Note: the PDK is modified. The flow below ran on IHP SG13G2 with a modified .lib file, in which the cells' delays, pin capacitances and power were randomly rescaled. The results are therefore not those of the original IHP SG13G2. The other PDK files (.lef, .gds, wire RC) are unchanged.

[src/rtl/mcdf_arb_pkg.sv]
// Shared types and defaults for the MCDF N-channel arbiter.
// Holds the FSM state enum, channel-index width helper and default parameters.
package mcdf_arb_pkg;

  localparam int CH_NUM_DEF = 4;
  localparam int PRIO_W_DEF = 2;
  localparam int LEN_W_DEF  = 6;
  localparam int DATA_W_DEF = 32;
  localparam int RR_EN_DEF  = 1;

  typedef enum logic {
    ARB_IDLE = 1'b0,
    ARB_XFER = 1'b1
  } arb_state_t;

  // Channel-index width; never below 1 so a 2-channel build still has an id bit.
  function automatic int clog2_ch(input int n);
    int w;
    w = 1;
    while ((1 << w) < n) w = w + 1;
    return w;
  endfunction

endpackage

[src/rtl/mcdf_arb_pick.sv]
// Combinational winner selection: lowest priority value, ties by round-robin or lowest index.
// Zero latency; no flow control of its own.
module mcdf_arb_pick
  import mcdf_arb_pkg::*;
#(
  parameter int  CH_NUM = CH_NUM_DEF,
  parameter int  PRIO_W = PRIO_W_DEF,
  parameter int  RR_EN  = RR_EN_DEF,
  localparam int ID_W   = clog2_ch(CH_NUM)
) (
  input  logic [CH_NUM-1:0]        elig,
  input  logic [CH_NUM*PRIO_W-1:0] prio,
  input  logic [ID_W-1:0]          last_win,
  output logic [ID_W-1:0]          winner,
  output logic                     any_elig
);

  logic [PRIO_W-1:0] prio_a [CH_NUM];

  for (genvar c = 0; c < CH_NUM; c++) begin : g_unpack
    assign prio_a[c] = prio[c*PRIO_W +: PRIO_W];
  end

  // Scan in tie-break order; a strict '<' keeps the first candidate seen at equal priority.
  always_comb begin
    logic [PRIO_W-1:0] best_prio;
    logic [ID_W-1:0]   idx;
    int                idx_int;
    winner    = '0;
    any_elig  = 1'b0;
    best_prio = '1;
    idx       = '0;
    idx_int   = 0;
    for (int k = 0; k < CH_NUM; k++) begin
      idx_int = (RR_EN != 0) ? ((int'(last_win) + 1 + k) % CH_NUM) : k;
      idx     = ID_W'(idx_int);
      if (elig[idx] && (!any_elig || (prio_a[idx] < best_prio))) begin
        any_elig  = 1'b1;
        best_prio = prio_a[idx];
        winner    = idx;
      end
    end
  end

endmodule

[src/rtl/mcdf_arb_n.sv]
// N-channel MCDF arbiter: grants one packet at a time and owns the data path until its last word.
// Grant visible 1 cycle after the request edge; words advance only on f2a_rd_i.
module mcdf_arb_n
  import mcdf_arb_pkg::*;
#(
  parameter int  CH_NUM = CH_NUM_DEF,
  parameter int  PRIO_W = PRIO_W_DEF,
  parameter int  LEN_W  = LEN_W_DEF,
  parameter int  DATA_W = DATA_W_DEF,
  parameter int  RR_EN  = RR_EN_DEF,
  localparam int ID_W   = clog2_ch(CH_NUM)
) (
  input  logic                     clk_i,
  input  logic                     rst_i,
  input  logic [CH_NUM-1:0]        slv_en_i,
  input  logic [CH_NUM*PRIO_W-1:0] slv_prio_i,
  input  logic [CH_NUM-1:0]        slv_req_i,
  input  logic [CH_NUM*LEN_W-1:0]  slv_len_i,
  input  logic [CH_NUM*DATA_W-1:0] slv_data_i,
  output logic [CH_NUM-1:0]        a2s_ack_o,
  output logic [CH_NUM-1:0]        a2s_rd_o,
  input  logic                     f2a_id_req_i,
  input  logic                     f2a_rd_i,
  output logic                     a2f_val_o,
  output logic [ID_W-1:0]          a2f_id_o,
  output logic [LEN_W-1:0]         a2f_len_o,
  output logic [DATA_W-1:0]        a2f_data_o,
  output logic                     a2f_last_o
);

  arb_state_t        state, state_nxt;
  logic [ID_W-1:0]   sel, last_win, winner;
  logic [LEN_W-1:0]  len, cnt;
  logic [CH_NUM-1:0] elig, ack;
  logic              any_elig, val, last_word, grant;

  logic [LEN_W-1:0]  len_a  [CH_NUM];
  logic [DATA_W-1:0] data_a [CH_NUM];

  for (genvar c = 0; c < CH_NUM; c++) begin : g_ch
    assign len_a[c]  = slv_len_i[c*LEN_W +: LEN_W];
    assign data_a[c] = slv_data_i[c*DATA_W +: DATA_W];
    assign elig[c]   = slv_en_i[c] && slv_req_i[c] && (len_a[c] != '0);
  end

  mcdf_arb_pick #(
    .CH_NUM (CH_NUM),
    .PRIO_W (PRIO_W),
    .RR_EN  (RR_EN)
  ) u_pick (
    .elig     (elig),
    .prio     (slv_prio_i),
    .last_win (last_win),
    .winner   (winner),
    .any_elig (any_elig)
  );

  assign last_word = (cnt == len - LEN_W'(1));
  assign grant     = (state == ARB_IDLE) && f2a_id_req_i && any_elig;

  always_comb begin
    state_nxt  = state;
    a2s_rd_o   = '0;
    a2f_data_o = '0;
    a2f_last_o = 1'b0;
    case (state)
      ARB_IDLE: begin
        if (f2a_id_req_i && any_elig) state_nxt = ARB_XFER;
      end
      ARB_XFER: begin
        a2f_data_o = data_a[sel];
        a2f_last_o = last_word;
        if (f2a_rd_i) begin
          a2s_rd_o = CH_NUM'(1) << sel;
          if (last_word) state_nxt = ARB_IDLE;
        end
      end
      default: state_nxt = ARB_IDLE;
    endcase
  end

  // len and sel are frozen at grant so mid-packet control changes cannot disturb the transfer.
  always_ff @(posedge clk_i or posedge rst_i) begin
    if (rst_i) begin
      state    <= ARB_IDLE;
      sel      <= '0;
      len      <= '0;
      cnt      <= '0;
      last_win <= ID_W'(CH_NUM - 1);
      ack      <= '0;
      val      <= 1'b0;
    end else begin
      state <= state_nxt;
      ack   <= '0;
      val   <= 1'b0;
      if (grant) begin
        sel      <= winner;
        len      <= len_a[winner];
        cnt      <= '0;
        last_win <= winner;
        ack      <= CH_NUM'(1) << winner;
        val      <= 1'b1;
      end else if ((state == ARB_XFER) && f2a_rd_i) begin
        cnt <= cnt + LEN_W'(1);
      end
    end
  end

  assign a2s_ack_o = ack;
  assign a2f_val_o = val;
  assign a2f_id_o  = sel;
  assign a2f_len_o = len;

endmodule

[config.mk]
export PLATFORM = ihp-sg13g2
export DESIGN_NAME = mcdf_arb_n
export DESIGN_NICKNAME = d
export VERILOG_FILES = /design/src/rtl/mcdf_arb_pkg.sv /design/src/rtl/mcdf_arb_pick.sv /design/src/rtl/mcdf_arb_n.sv
export SDC_FILE = /design/constraint.sdc
export NUM_CORES = 1
export LEC_CHECK = 0
export BUFFER_PORTS_ARGS = -buffer_cell sg13g2_buf_2
export CAP_MARGIN = 10
export CORE_MARGIN = 20
export CORE_UTILIZATION = 40
export DETAILED_ROUTE_END_ITERATION = 7
export LIB_FILES = /design/modified/sg13g2_stdcell_typ_1p20V_25C.lib
export PLACE_DENSITY_LB_ADDON = 0.25
export REMOVE_ABC_BUFFERS = 1
export SYNTH_ARGS = -nofsm -noshare
export SYNTH_HDL_FRONTEND = slang
export SYNTH_SLANG_ARGS = --single-unit
[constraint.sdc]
create_clock -name clk_i -period 3.32 [get_ports clk_i]
set_clock_uncertainty 0.1 [all_clocks]
set_input_delay 0.498 -clock clk_i [delete_from_list [all_inputs] [get_ports clk_i]]
set_output_delay 0.498 -clock clk_i [all_outputs]
set_load 0.005 [all_outputs]
[ihp-sg13g2_excerpts/config.mk]
# Excerpt of ihp-sg13g2/config.mk
# A value set with ?= is a default, which the design's own settings replace.
export DONT_USE_CELLS += \
sg13g2_lgcp_1 \
sg13g2_sighold \
sg13g2_slgcp_1 \
sg13g2_dfrbp_2
export CORE_MARGIN ?= 17.5
export PLACE_DENSITY ?= 0.65
export MIN_ROUTING_LAYER    ?= Metal2
export MAX_ROUTING_LAYER    ?= Metal5
[ihp-sg13g2_excerpts/tech.lef]
# Excerpt of ihp-sg13g2/lef/sg13g2_tech.lef
LAYER Metal1
  TYPE ROUTING ;
  DIRECTION HORIZONTAL ;
  PITCH 0.42 ;
  WIDTH 0.16 ;
END Metal1
LAYER Metal2
  TYPE ROUTING ;
  DIRECTION VERTICAL ;
  PITCH 0.48 ;
  WIDTH 0.20 ;
END Metal2
LAYER Metal3
  TYPE ROUTING ;
  DIRECTION HORIZONTAL ;
  PITCH 0.42 ;
  WIDTH 0.20 ;
END Metal3
LAYER Metal4
  TYPE ROUTING ;
  DIRECTION VERTICAL ;
  PITCH 0.48 ;
  WIDTH 0.20 ;
END Metal4
LAYER Metal5
  TYPE ROUTING ;
  DIRECTION HORIZONTAL ;
  PITCH 0.42 ;
  WIDTH 0.20 ;
END Metal5
# Excerpt of ihp-sg13g2/lef/sg13g2_stdcell.lef
SITE CoreSite
  CLASS CORE ;
  SIZE 0.48 BY 3.78 ;
END CoreSite
[ihp-sg13g2_excerpts/setRC.tcl]
# Excerpt of ihp-sg13g2/setRC.tcl
# Resistance in kohm and capacitance in pF, per um of wire. Final timing uses extracted values instead.
set_layer_rc -layer Metal2 -resistance 2.53519E-03 -capacitance 1.69121E-04
set_layer_rc -layer Metal3 -resistance 1.54329E-03 -capacitance 1.82832E-04
set_layer_rc -layer Metal4 -resistance 6.31424E-04 -capacitance 1.66454E-04
set_layer_rc -layer Metal5 -resistance 6.84051E-04 -capacitance 8.57431E-05
set_wire_rc -signal -resistance 2.07259E-03 -capacitance 1.73072E-04
set_wire_rc -clock -resistance 2.48603E-03 -capacitance 1.44812E-04
[ihp-sg13g2_excerpts/modified/cells.lib]
/* Modified .lib (not the original IHP SG13G2 values) */
/* Excerpt of the modified library that the flow read. Cells: for some kinds of gate, the type with
   the most total area after synthesis. It also covers part of the worst setup path after synthesis.
   Delay tables are given for some arcs of that path, cut to the rows and columns near its slews and
   loads. The other tables are samples, cut to their first index points. Other cells, attributes and
   tables are omitted. */
/* /design/modified/sg13g2_stdcell_typ_1p20V_25C.lib (modified) */
library (sg13g2_stdcell_typ_1p20V_25C) {
  delay_model : table_lookup;
  capacitive_load_unit (1,pf);
  leakage_power_unit : "1pW";
  time_unit : "1ns";
  voltage_unit : "1V";
  input_threshold_pct_fall : 50;
  input_threshold_pct_rise : 50;
  nom_voltage : 1.2;
  output_threshold_pct_fall : 50;
  output_threshold_pct_rise : 50;
  slew_lower_threshold_pct_fall : 20;
  slew_lower_threshold_pct_rise : 20;
  slew_upper_threshold_pct_fall : 80;
  slew_upper_threshold_pct_rise : 80;
  power_lut_template (POWER_7x7ds1) {
    variable_1 : input_transition_time;
    variable_2 : total_output_net_capacitance;
  }
  lu_table_template (TIMING_DELAY_7x7ds1) {
    variable_1 : input_net_transition;
    variable_2 : total_output_net_capacitance;
  }
  power_lut_template (passive_POWER_7x1ds1) {
    variable_1 : input_transition_time;
  }
  cell (sg13g2_a21oi_1) {
    area : 9.072;
    cell_leakage_power : 113.332;
    pin (Y) {
      direction : "output";
      function : "!((A1*A2)+B1)";
      max_capacitance : 0.3;
    }
    pin (A1) {
      direction : "input";
      capacitance : 0.00343587;
    }
    pin (A2) {
      direction : "input";
      capacitance : 0.00347642;
    }
    pin (B1) {
      direction : "input";
      capacitance : 0.00328125;
    }
  }
  cell (sg13g2_a21oi_2) {
    area : 14.5152;
    pin (Y) {
      direction : "output";
      function : "!((A1*A2)+B1)";
      max_capacitance : 0.6;
      timing () {
        related_pin : "A2";
        timing_sense : negative_unate;
        timing_type : combinational;
        cell_fall (TIMING_DELAY_7x7ds1) {
          index_1 ("0.0966, 0.174, 0.3294");
          index_2 ("0.001, 0.0468");
          values ( \
            "0.0632045, 0.161287", \
            "0.0797057, 0.190974", \
            "0.102387, 0.24" \
          );
        }
      }
    }
    pin (A1) {
      direction : "input";
      capacitance : 0.00662687;
    }
    pin (A2) {
      direction : "input";
      capacitance : 0.00693152;
    }
    pin (B1) {
      direction : "input";
      capacitance : 0.00642973;
    }
  }
  cell (sg13g2_and2_1) {
    area : 9.072;
    cell_leakage_power : 115.592;
    pin (X) {
      direction : "output";
      function : "(A*B)";
      max_capacitance : 0.3;
      internal_power () {
        related_pin : "B";
        rise_power (POWER_7x7ds1) {
          index_1 ("0.0186, 0.0966, 0.174");
          index_2 ("0.001, 0.0234");
          values ( \
            "0.00969446, 0.0101938", \
            "0.00938861, 0.00983558", \
            "0.00933289, 0.00970548" \
          );
        }
      }
    }
    pin (A) {
      direction : "input";
      capacitance : 0.00239001;
    }
    pin (B) {
      direction : "input";
      capacitance : 0.00238395;
    }
  }
  cell (sg13g2_and3_1) {
    area : 12.7008;
    pin (X) {
      direction : "output";
      function : "(A*B*C)";
      max_capacitance : 0.3;
      timing () {
        related_pin : "B";
        timing_sense : positive_unate;
        timing_type : combinational;
        cell_rise (TIMING_DELAY_7x7ds1) {
          index_1 ("0.0186, 0.0966");
          index_2 ("0.001, 0.0234");
          values ( \
            "0.140729, 0.247892", \
            "0.184289, 0.292476" \
          );
        }
      }
    }
    pin (A) {
      direction : "input";
      capacitance : 0.00238358;
    }
    pin (B) {
      direction : "input";
      capacitance : 0.00236355;
    }
    pin (C) {
      direction : "input";
      capacitance : 0.00237113;
    }
  }
  cell (sg13g2_buf_8) {
    area : 23.5872;
    cell_leakage_power : 498.737;
    pin (X) {
      direction : "output";
      function : "A";
      max_capacitance : 2.4;
      timing () {
        related_pin : "A";
        timing_sense : positive_unate;
        timing_type : combinational;
        cell_rise (TIMING_DELAY_7x7ds1) {
          index_1 ("0.0966, 0.174");
          index_2 ("0.001, 0.1872");
          values ( \
            "0.129276, 0.231419", \
            "0.163221, 0.268073" \
          );
        }
      }
    }
    pin (A) {
      direction : "input";
      capacitance : 0.0107929;
    }
  }
  cell (sg13g2_dfrbpq_1) {
    area : 48.9888;
    cell_leakage_power : 347.151;
    pin (Q) {
      direction : "output";
      function : "IQ";
      max_capacitance : 0.3;
      timing () {
        related_pin : "CLK";
        timing_sense : non_unate;
        timing_type : rising_edge;
        cell_rise (TIMING_DELAY_7x7ds1) {
          index_1 ("0.0186, 0.0966");
          index_2 ("0.001, 0.0234");
          values ( \
            "0.156312, 0.221556", \
            "0.193883, 0.259702" \
          );
        }
      }
    }
    pin (CLK) {
      direction : "input";
      capacitance : 0.00307434;
      internal_power () {
        rise_power (passive_POWER_7x1ds1) {
          index_1 ("0.0186, 0.0966, 0.174");
          values ( \
            "0.00740136, 0.00714254, 0.00716022" \
          );
        }
      }
    }
    pin (D) {
      direction : "input";
      capacitance : 0.00157578;
    }
    pin (RESET_B) {
      direction : "input";
      capacitance : 0.00564619;
    }
    ff (IQ,IQN) {
      clear : "RESET_B'";
      clocked_on : "CLK";
      next_state : "D";
    }
  }
  cell (sg13g2_inv_1) {
    area : 5.4432;
    cell_leakage_power : 40.322;
    pin (Y) {
      direction : "output";
      function : "!(A)";
      max_capacitance : 0.3;
      timing () {
        related_pin : "A";
        timing_sense : negative_unate;
        timing_type : combinational;
        cell_rise (TIMING_DELAY_7x7ds1) {
          index_1 ("0.0186, 0.0966");
          index_2 ("0.001, 0.0234");
          values ( \
            "0.0277623, 0.114611", \
            "0.0537751, 0.171962" \
          );
        }
      }
    }
    pin (A) {
      direction : "input";
      capacitance : 0.00301082;
    }
  }
  cell (sg13g2_mux4_1) {
    area : 38.1024;
    cell_leakage_power : 306.884;
    pin (X) {
      direction : "output";
      function : "(A0*(!S0*!S1))+(A1*(S0*!S1))+(A2*(!S0*S1))+(A3*(S0*S1))";
      max_capacitance : 0.3;
      timing () {
        related_pin : "A0";
        timing_sense : positive_unate;
        timing_type : combinational;
        cell_rise (TIMING_DELAY_7x7ds1) {
          index_1 ("0.0186, 0.0966, 0.174");
          index_2 ("0.001, 0.0234, 0.039");
          values ( \
            "0.140243, 0.221519, 0.267385", \
            "0.173855, 0.255268, 0.301152", \
            "0.201963, 0.284343, 0.330248" \
          );
        }
      }
      internal_power () {
        related_pin : "S1";
        rise_power (POWER_7x7ds1) {
          index_1 ("0.0186, 0.0966");
          index_2 ("0.001, 0.0234, 0.039");
          values ( \
            "0.00795702, 0.00827717, 0.00832607", \
            "0.00827096, 0.00865873, 0.00868419" \
          );
        }
      }
    }
    pin (A0) {
      direction : "input";
      capacitance : 0.00283805;
    }
    pin (A1) {
      direction : "input";
      capacitance : 0.00281493;
    }
    pin (A2) {
      direction : "input";
      capacitance : 0.00283667;
    }
    pin (A3) {
      direction : "input";
      capacitance : 0.00289967;
    }
    pin (S0) {
      direction : "input";
      capacitance : 0.00841376;
    }
    pin (S1) {
      direction : "input";
      capacitance : 0.00511841;
    }
  }
  cell (sg13g2_nand2_1) {
    area : 7.2576;
    cell_leakage_power : 82.0581;
    pin (Y) {
      direction : "output";
      function : "!(A*B)";
      max_capacitance : 0.3;
    }
    pin (A) {
      direction : "input";
      capacitance : 0.00305909;
    }
    pin (B) {
      direction : "input";
      capacitance : 0.00315681;
    }
  }
  cell (sg13g2_nand3_1) {
    area : 9.072;
    pin (Y) {
      direction : "output";
      function : "!(A*B*C)";
      max_capacitance : 0.3;
      timing () {
        related_pin : "A";
        timing_sense : negative_unate;
        timing_type : combinational;
        cell_rise (TIMING_DELAY_7x7ds1) {
          index_1 ("0.0186, 0.0966, 0.174");
          index_2 ("0.001, 0.0234");
          values ( \
            "0.0294614, 0.102795", \
            "0.0566883, 0.152223", \
            "0.0701989, 0.191501" \
          );
        }
      }
    }
    pin (A) {
      direction : "input";
      capacitance : 0.00305256;
    }
    pin (B) {
      direction : "input";
      capacitance : 0.00319006;
    }
    pin (C) {
      direction : "input";
      capacitance : 0.00315792;
    }
  }
  cell (sg13g2_nor3_1) {
    area : 9.072;
    cell_leakage_power : 109.347;
    pin (Y) {
      direction : "output";
      function : "!(A+B+C)";
      max_capacitance : 0.3;
    }
    pin (A) {
      direction : "input";
      capacitance : 0.00255933;
    }
    pin (B) {
      direction : "input";
      capacitance : 0.00256892;
    }
    pin (C) {
      direction : "input";
      capacitance : 0.00246395;
    }
  }
  cell (sg13g2_nor4_2) {
    area : 21.7728;
    pin (Y) {
      direction : "output";
      function : "!(A+B+C+D)";
      max_capacitance : 0.6;
      timing () {
        related_pin : "A";
        timing_sense : negative_unate;
        timing_type : combinational;
        cell_rise (TIMING_DELAY_7x7ds1) {
          index_1 ("0.0186, 0.0966, 0.174");
          index_2 ("0.001, 0.0468, 0.078");
          values ( \
            "0.131221, 0.455615, 0.673183", \
            "0.161259, 0.486302, 0.704651", \
            "0.180911, 0.509352, 0.727949" \
          );
        }
      }
    }
    pin (A) {
      direction : "input";
      capacitance : 0.00489505;
    }
    pin (B) {
      direction : "input";
      capacitance : 0.00485959;
    }
    pin (C) {
      direction : "input";
      capacitance : 0.00482125;
    }
    pin (D) {
      direction : "input";
      capacitance : 0.00470387;
    }
  }
  cell (sg13g2_o21ai_1) {
    area : 9.072;
    cell_leakage_power : 110.177;
    pin (Y) {
      direction : "output";
      function : "!((A1+A2)*B1)";
      max_capacitance : 0.3;
      timing () {
        related_pin : "A1";
        timing_sense : negative_unate;
        timing_type : combinational;
        cell_fall (TIMING_DELAY_7x7ds1) {
          index_1 ("0.0186, 0.0966, 0.174");
          index_2 ("0.001, 0.0234");
          values ( \
            "0.054221, 0.165419", \
            "0.0856583, 0.206569", \
            "0.105167, 0.241369" \
          );
        }
      }
    }
    pin (A1) {
      direction : "input";
      capacitance : 0.00401214;
    }
    pin (A2) {
      direction : "input";
      capacitance : 0.00397531;
    }
    pin (B1) {
      direction : "input";
      capacitance : 0.00381946;
    }
  }
  cell (sg13g2_or3_2) {
    area : 14.5152;
    cell_leakage_power : 144.827;
    pin (X) {
      direction : "output";
      function : "(A+B+C)";
      max_capacitance : 0.6;
      timing () {
        related_pin : "A";
        timing_sense : positive_unate;
        timing_type : combinational;
        cell_rise (TIMING_DELAY_7x7ds1) {
          index_1 ("0.0186, 0.0966, 0.174");
          index_2 ("0.001, 0.0468, 0.078");
          values ( \
            "0.0908518, 0.180714, 0.234305", \
            "0.144259, 0.234983, 0.288419", \
            "0.182523, 0.275721, 0.329002" \
          );
        }
      }
    }
    pin (A) {
      direction : "input";
      capacitance : 0.00292183;
    }
    pin (B) {
      direction : "input";
      capacitance : 0.00284934;
    }
    pin (C) {
      direction : "input";
      capacitance : 0.00270828;
    }
  }
  cell (sg13g2_xnor2_1) {
    area : 14.5152;
    cell_leakage_power : 116.86;
    pin (Y) {
      direction : "output";
      function : "!(A^B)";
      max_capacitance : 0.3;
      timing () {
        related_pin : "A";
        timing_sense : non_unate;
        timing_type : combinational;
        cell_rise (TIMING_DELAY_7x7ds1) {
          index_1 ("0.0186, 0.0966");
          index_2 ("0.001, 0.0234");
          values ( \
            "0.0598357, 0.205057", \
            "0.0901316, 0.240441" \
          );
        }
      }
    }
    pin (A) {
      direction : "input";
      capacitance : 0.00477852;
    }
    pin (B) {
      direction : "input";
      capacitance : 0.00432506;
    }
  }
}
Results with the modified .lib:
The excerpt's cells in the synthesized netlist
Cells by type
  mux4_1: count 36, total area 1371.7 µm²
  dfrbpq_1: count 22, total area 1077.8 µm²
  and2_1: count 41, total area 372.0 µm²
  a21oi_1: count 39, total area 353.8 µm²
  o21ai_1: count 36, total area 326.6 µm²
  and3_1: count 17, total area 215.9 µm²
  nor3_1: count 23, total area 208.7 µm²
  buf_8: count 8, total area 188.7 µm²
  nand2_1: count 25, total area 181.4 µm²
  inv_1: count 24, total area 130.6 µm²
  nor4_2: count 6, total area 130.6 µm²
  nand3_1: count 14, total area 127.0 µm²
  xnor2_1: count 5, total area 72.6 µm²
  a21oi_2: count 3, total area 43.5 µm²
  or3_2: count 2, total area 29.0 µm²
  other types (22): count 102, total area 1113.7 µm²
  total: count 403, total area 5943.6 µm²

Slew, load and delay along the worst setup path after synthesis
No wires, ideal clock.
Start of the path
  path kind: input -> register
  input arrival: 0.4980 ns
Arcs
  nor4_2: pins A -> Y, edge in and out fall -> rise, input transition 0.0000 ns, fanout 2, load capacitance 0.0103 pF, cell delay 0.1900 ns, arrival at the output 0.6880 ns
  a21oi_2: pins A2 -> Y, edge in and out rise -> fall, input transition 0.1735 ns, fanout 7, load capacitance 0.0205 pF, cell delay 0.1269 ns, arrival at the output 0.8149 ns
  a22oi_1: pins A2 -> Y, edge in and out fall -> rise, input transition 0.0858 ns, fanout 3, load capacitance 0.0109 pF, cell delay 0.1348 ns, arrival at the output 0.9497 ns
  o21ai_1: pins A1 -> Y, edge in and out rise -> fall, input transition 0.1205 ns, fanout 3, load capacitance 0.0128 pF, cell delay 0.1579 ns, arrival at the output 1.1076 ns
  nor4_2: pins A -> Y, edge in and out fall -> rise, input transition 0.1185 ns, fanout 4, load capacitance 0.0153 pF, cell delay 0.2684 ns, arrival at the output 1.3760 ns
  o21ai_1: pins A2 -> Y, edge in and out rise -> fall, input transition 0.2246 ns, fanout 2, load capacitance 0.0076 pF, cell delay 0.1392 ns, arrival at the output 1.5152 ns
  nor3_2: pins A -> Y, edge in and out fall -> rise, input transition 0.0921 ns, fanout 1, load capacitance 0.0070 pF, cell delay 0.1424 ns, arrival at the output 1.6577 ns
  a21oi_2: pins A2 -> Y, edge in and out rise -> fall, input transition 0.1053 ns, fanout 2, load capacitance 0.0072 pF, cell delay 0.0785 ns, arrival at the output 1.7361 ns
  o21ai_1: pins B1 -> Y, edge in and out fall -> rise, input transition 0.0506 ns, fanout 1, load capacitance 0.0110 pF, cell delay 0.0867 ns, arrival at the output 1.8229 ns
  buf_8: pins A -> X, edge in and out rise -> rise, input transition 0.1692 ns, fanout 8, load capacitance 0.0581 pF, cell delay 0.1932 ns, arrival at the output 2.0161 ns
  buf_16: pins A -> X, edge in and out rise -> rise, input transition 0.0661 ns, fanout 10, load capacitance 0.0307 pF, cell delay 0.1170 ns, arrival at the output 2.1332 ns
  and3_1: pins B -> X, edge in and out rise -> rise, input transition 0.0328 ns, fanout 1, load capacitance 0.0041 pF, cell delay 0.1636 ns, arrival at the output 2.2968 ns
  o21ai_1: pins A1 -> Y, edge in and out rise -> fall, input transition 0.0520 ns, fanout 1, load capacitance 0.0030 pF, cell delay 0.0780 ns, arrival at the output 2.3748 ns
  nand3_1: pins A -> Y, edge in and out fall -> rise, input transition 0.0590 ns, fanout 1, load capacitance 0.0016 pF, cell delay 0.0457 ns, arrival at the output 2.4205 ns
At the end point
  arrival: 2.4205 ns
  required time: 3.0988 ns
  path slack: 0.6782 ns

Results with the modified .lib:
==> impl_metrics.toml <==
[synthesis]
syn_inst = 403
synth_area_leaders = "mux4_1 23%, dfrbpq_1 18%, and2_1 6.3%, a21oi_1 6.0%, o21ai_1 5.5%"
ys_types = 37
ys_ff_latch = 22
avgSynthCellArea_sq_um = 14.7
synth_top_area_share_pct = 23.1
yosysWarnings = 1
netlist_area_sq_um = 5940
synth-seq-area-share_pct = 18.1
synth_top_cell_by_area = "mux4_1"

[critical_path]
r2r_cells = 16
crit_fanout = 8
cp_top_family = "buffers and inverters"
cp-end-kind = "flip-flop"
cp.arrival_ps = 3100
rr_endpoint = "a2f_len_o[4]"
cp_slowest_stage_delay_ps = 280
worstSetupPathType = "flip-flop to flip-flop"
worst-path-buf-inv = 4
path_cells = "buf_1 -> buf_2 -> mux2_1 -> nor2_1 -> a21oi_1 -> nor2b_1 -> nor4_2 -> o21ai_1 -> nor3_2 -> a21oi_2 -> o21ai_1 -> buf_1 -> buf_1 -> a21oi_1 -> o21ai_1 -> nand3_1"
crit_slowest_cell = "dfrbpq_1"
r2r_start = "last_win[1]"
cp-start-kind = "flip-flop"
ff2ff_setup_slack_ps = 270
crit_required_ps = 3380

[clock_network]
numClockSinks = 22
clock_path_buffers = 2
clkTransAtPathRegs_ps = 60
clk_latency_ps = 280
h-tree-depth = 2
tritoncts = "done"
numCtsBuffers = 5
cts_root_buffer = "buf_4"

[place]
portBuffers = 221
hpwl_um = 18200
gp_congestion = 0.602
place_ws_ps = 150

[final_layout]
syn_to_final_growth_pct = 32.6
nets = 815
multi_input_area_sq_um = 4240
drive_gt1_share_pct = 38.7
diodes = 0
seq_area_sq_um = 1080
nFillCells = 864

[min_path]
hold_path_class = "flip-flop to flip-flop"
whs_path_depth = 2
hp-start = "cnt[3]"
min_to = "cnt[3]"

[detailed_routing]
routed_wl_um = 20200
dr_wl_metal3_um = 7800
metal4_length_um = 576
wirelength_metal2_um = 11800
drc = 0
wl_per_cell_um = 31.3
ant_nets = 0
vias = 3870
drt-initial-drc-count = 218
viasPerCell = 6.02
drt_first_pass_iters = 4
top_layer_used = "Metal4"

[power_and_ir_drop]
leakagePower_nw = 296
pwr-share-clk_pct = 19.1
power_switching_w = 0.000178
internal-power_w = 0.000420
ir_worst_vdd_v = 0.00220
pwr-share-comb_pct = 36.9
pwr_density_cell_nw_per_um2 = 75.8
switching_share_pct = 29.7
seqPwrFrac_pct = 44.0

[floorplan]
core-area_sq_um = 14200
num_rows = 31
dieHeight_um = 162
num_io_pins = 222
start_util_pct = 41.8
tap_cells = 0
chipWidth_um = 162
die-area_sq_um = 26200

[global_route]
grt_pass1_wl_um = 29300
overflow = 0
globalRouteTotalUtil_pct = 9.94
grt_pass1_vias = 3927
grt_max_degree = 9
antenna_found_initial = 0

[sta]
fmax_ghz = 0.328
grt_setup_unrepaired = "false"
timing.setup.tns_ps = 0
setup_violations = 0
fin_crit_sh_pct = 91.7
layout_setup_ws_ps = 275
worst_pin_slew_ps = 558
min_period_ps = 3050
hold_viol_final = 0
drv_slew = 0
drv_fanout = 0
slew_headroom_pct = 77.7

[run]
cap_viol_max_count = 0

[outcome]
outcome = "complete, no violations"
[routing by layer]
layer	up-vias	track usage (%)
Metal1	1996	-
Metal2	1784	27.5
Metal3	90	13.7
Metal4	0	0.261
Metal5	-	0
[synth_stat cells, drive strengths merged]
library cell	count
a21oi	42
and2	41
mux4	36
o21ai	36
buf	31
nor2	28
inv	26
nand2	26
nor3	24
dfrbpq	22
and3	17
nand3	14
a22oi	10
nand2b	8
nor4	8
a21o	7
mux2	7
nor2b	5
xnor2	5
nand3b	3
or3	3
or2	2
or4	1
xor2	1
[metrics by stage]
| stage | hold WS [ps] | utilization [%] | power, W | instance area [sq um] | cells |
|---|---|---|---|---|---|
| after CTS | 247 | 55.4 | 0.000603 | 7880 | 643 |
| final | 236 | 55.4 | 0.000598 | 7880 | 643 |
| after global placement | 222 | 54.7 | 0.000478 | 7790 | 636 |
| after detailed placement | 228 | 54.7 | 0.000486 | 7790 | 636 |
| after floorplan | 198 | - | 0.000384 | 5470 | 372 |
| after global routing | 241 | 55.4 | 0.000637 | 7880 | 643 |
[worst max-delay path by stage]
| stage | start | end | slack [ps] | cells past startpoint |
|---|---|---|---|---|
| 6_report | last_win[1] | a2f_len_o[4] | 270 | 16 |
| 5_1_grt | last_win[1] | a2f_len_o[4] | 7 | 16 |
| 4_1_cts | last_win[1] | a2f_len_o[4] | 240 | 16 |
| 3_5_place_dp | slv_len_i[23] | a2f_len_o[4] | 150 | 15 |
| 3_3_place_gp | slv_len_i[23] | a2f_len_o[3] | 260 | 15 |
| 2_1_floorplan | last_win[0] | a2f_len_o[2] | 210 | 12 |
[layout by cell type (no fill, tap or decap), drive strengths merged]
cell and n:
buf 271, a21oi 42, a22oi 10, nor2b 5, xor2 1, or4 1, nand2b 8, nor4 8
nand3b 3, dfrbpq 22, mux4 36, nand3 14, nor2 28, and3 17, a21o 7, inv 26
and2 41, or2 2, or3 3, nand2 26, mux2 7, nor3 24, xnor2 5, o21ai 36
[flip-flops by register name (all words and copies together) (netlist names)]
register,cells
a2f_id_o,2
a2f_len_o,6
a2f_val_o,1
a2s_ack_o,4
cnt,6
last_win,2
state,1
[tightest hold or removal path: stages, from the launching register on]
cell and delay (ps):
dfrbpq_1 210, nand2_1 50, o21ai_1 50
[final cells by class]
type | instances | area share [%]
Sequential cell | 22 | 13.7
Inverter | 26 | 1.98
Timing Repair Buffer | 264 | 29.4
Clock buffer | 7 | 1.15
Multi-Input combinational cell | 324 | 53.8
[what timing repair did]
action,CTS,global route
hold buffers,0,0
setup buffers,0,0
endpoints found under the setup margin,0,4
resized for setup,0,1
[cells by family after synthesis]
group / after synthesis / share of synthesized area [%]
compound gates: 95 / 15.5
xor+xnor: 6 / 1.47
buf+inv: 57 / 10.6
flops: 22 / 18.1
mux: 43 / 25.2
simple gates: 180 / 29.1
[power by group through the flow]
stage	sequential (W)	clock, W	combinational, W
2_1_floorplan	0.000263	0	0.000121
3_3_place_gp	0.000267	0	0.000212
3_5_place_dp	0.000267	0	0.000219
4_1_cts	0.000263	0.000120	0.000219
5_1_grt	0.000264	0.000132	0.000241
6_report	0.000263	0.000114	0.000220
Power figures use the tool's default switching activity.
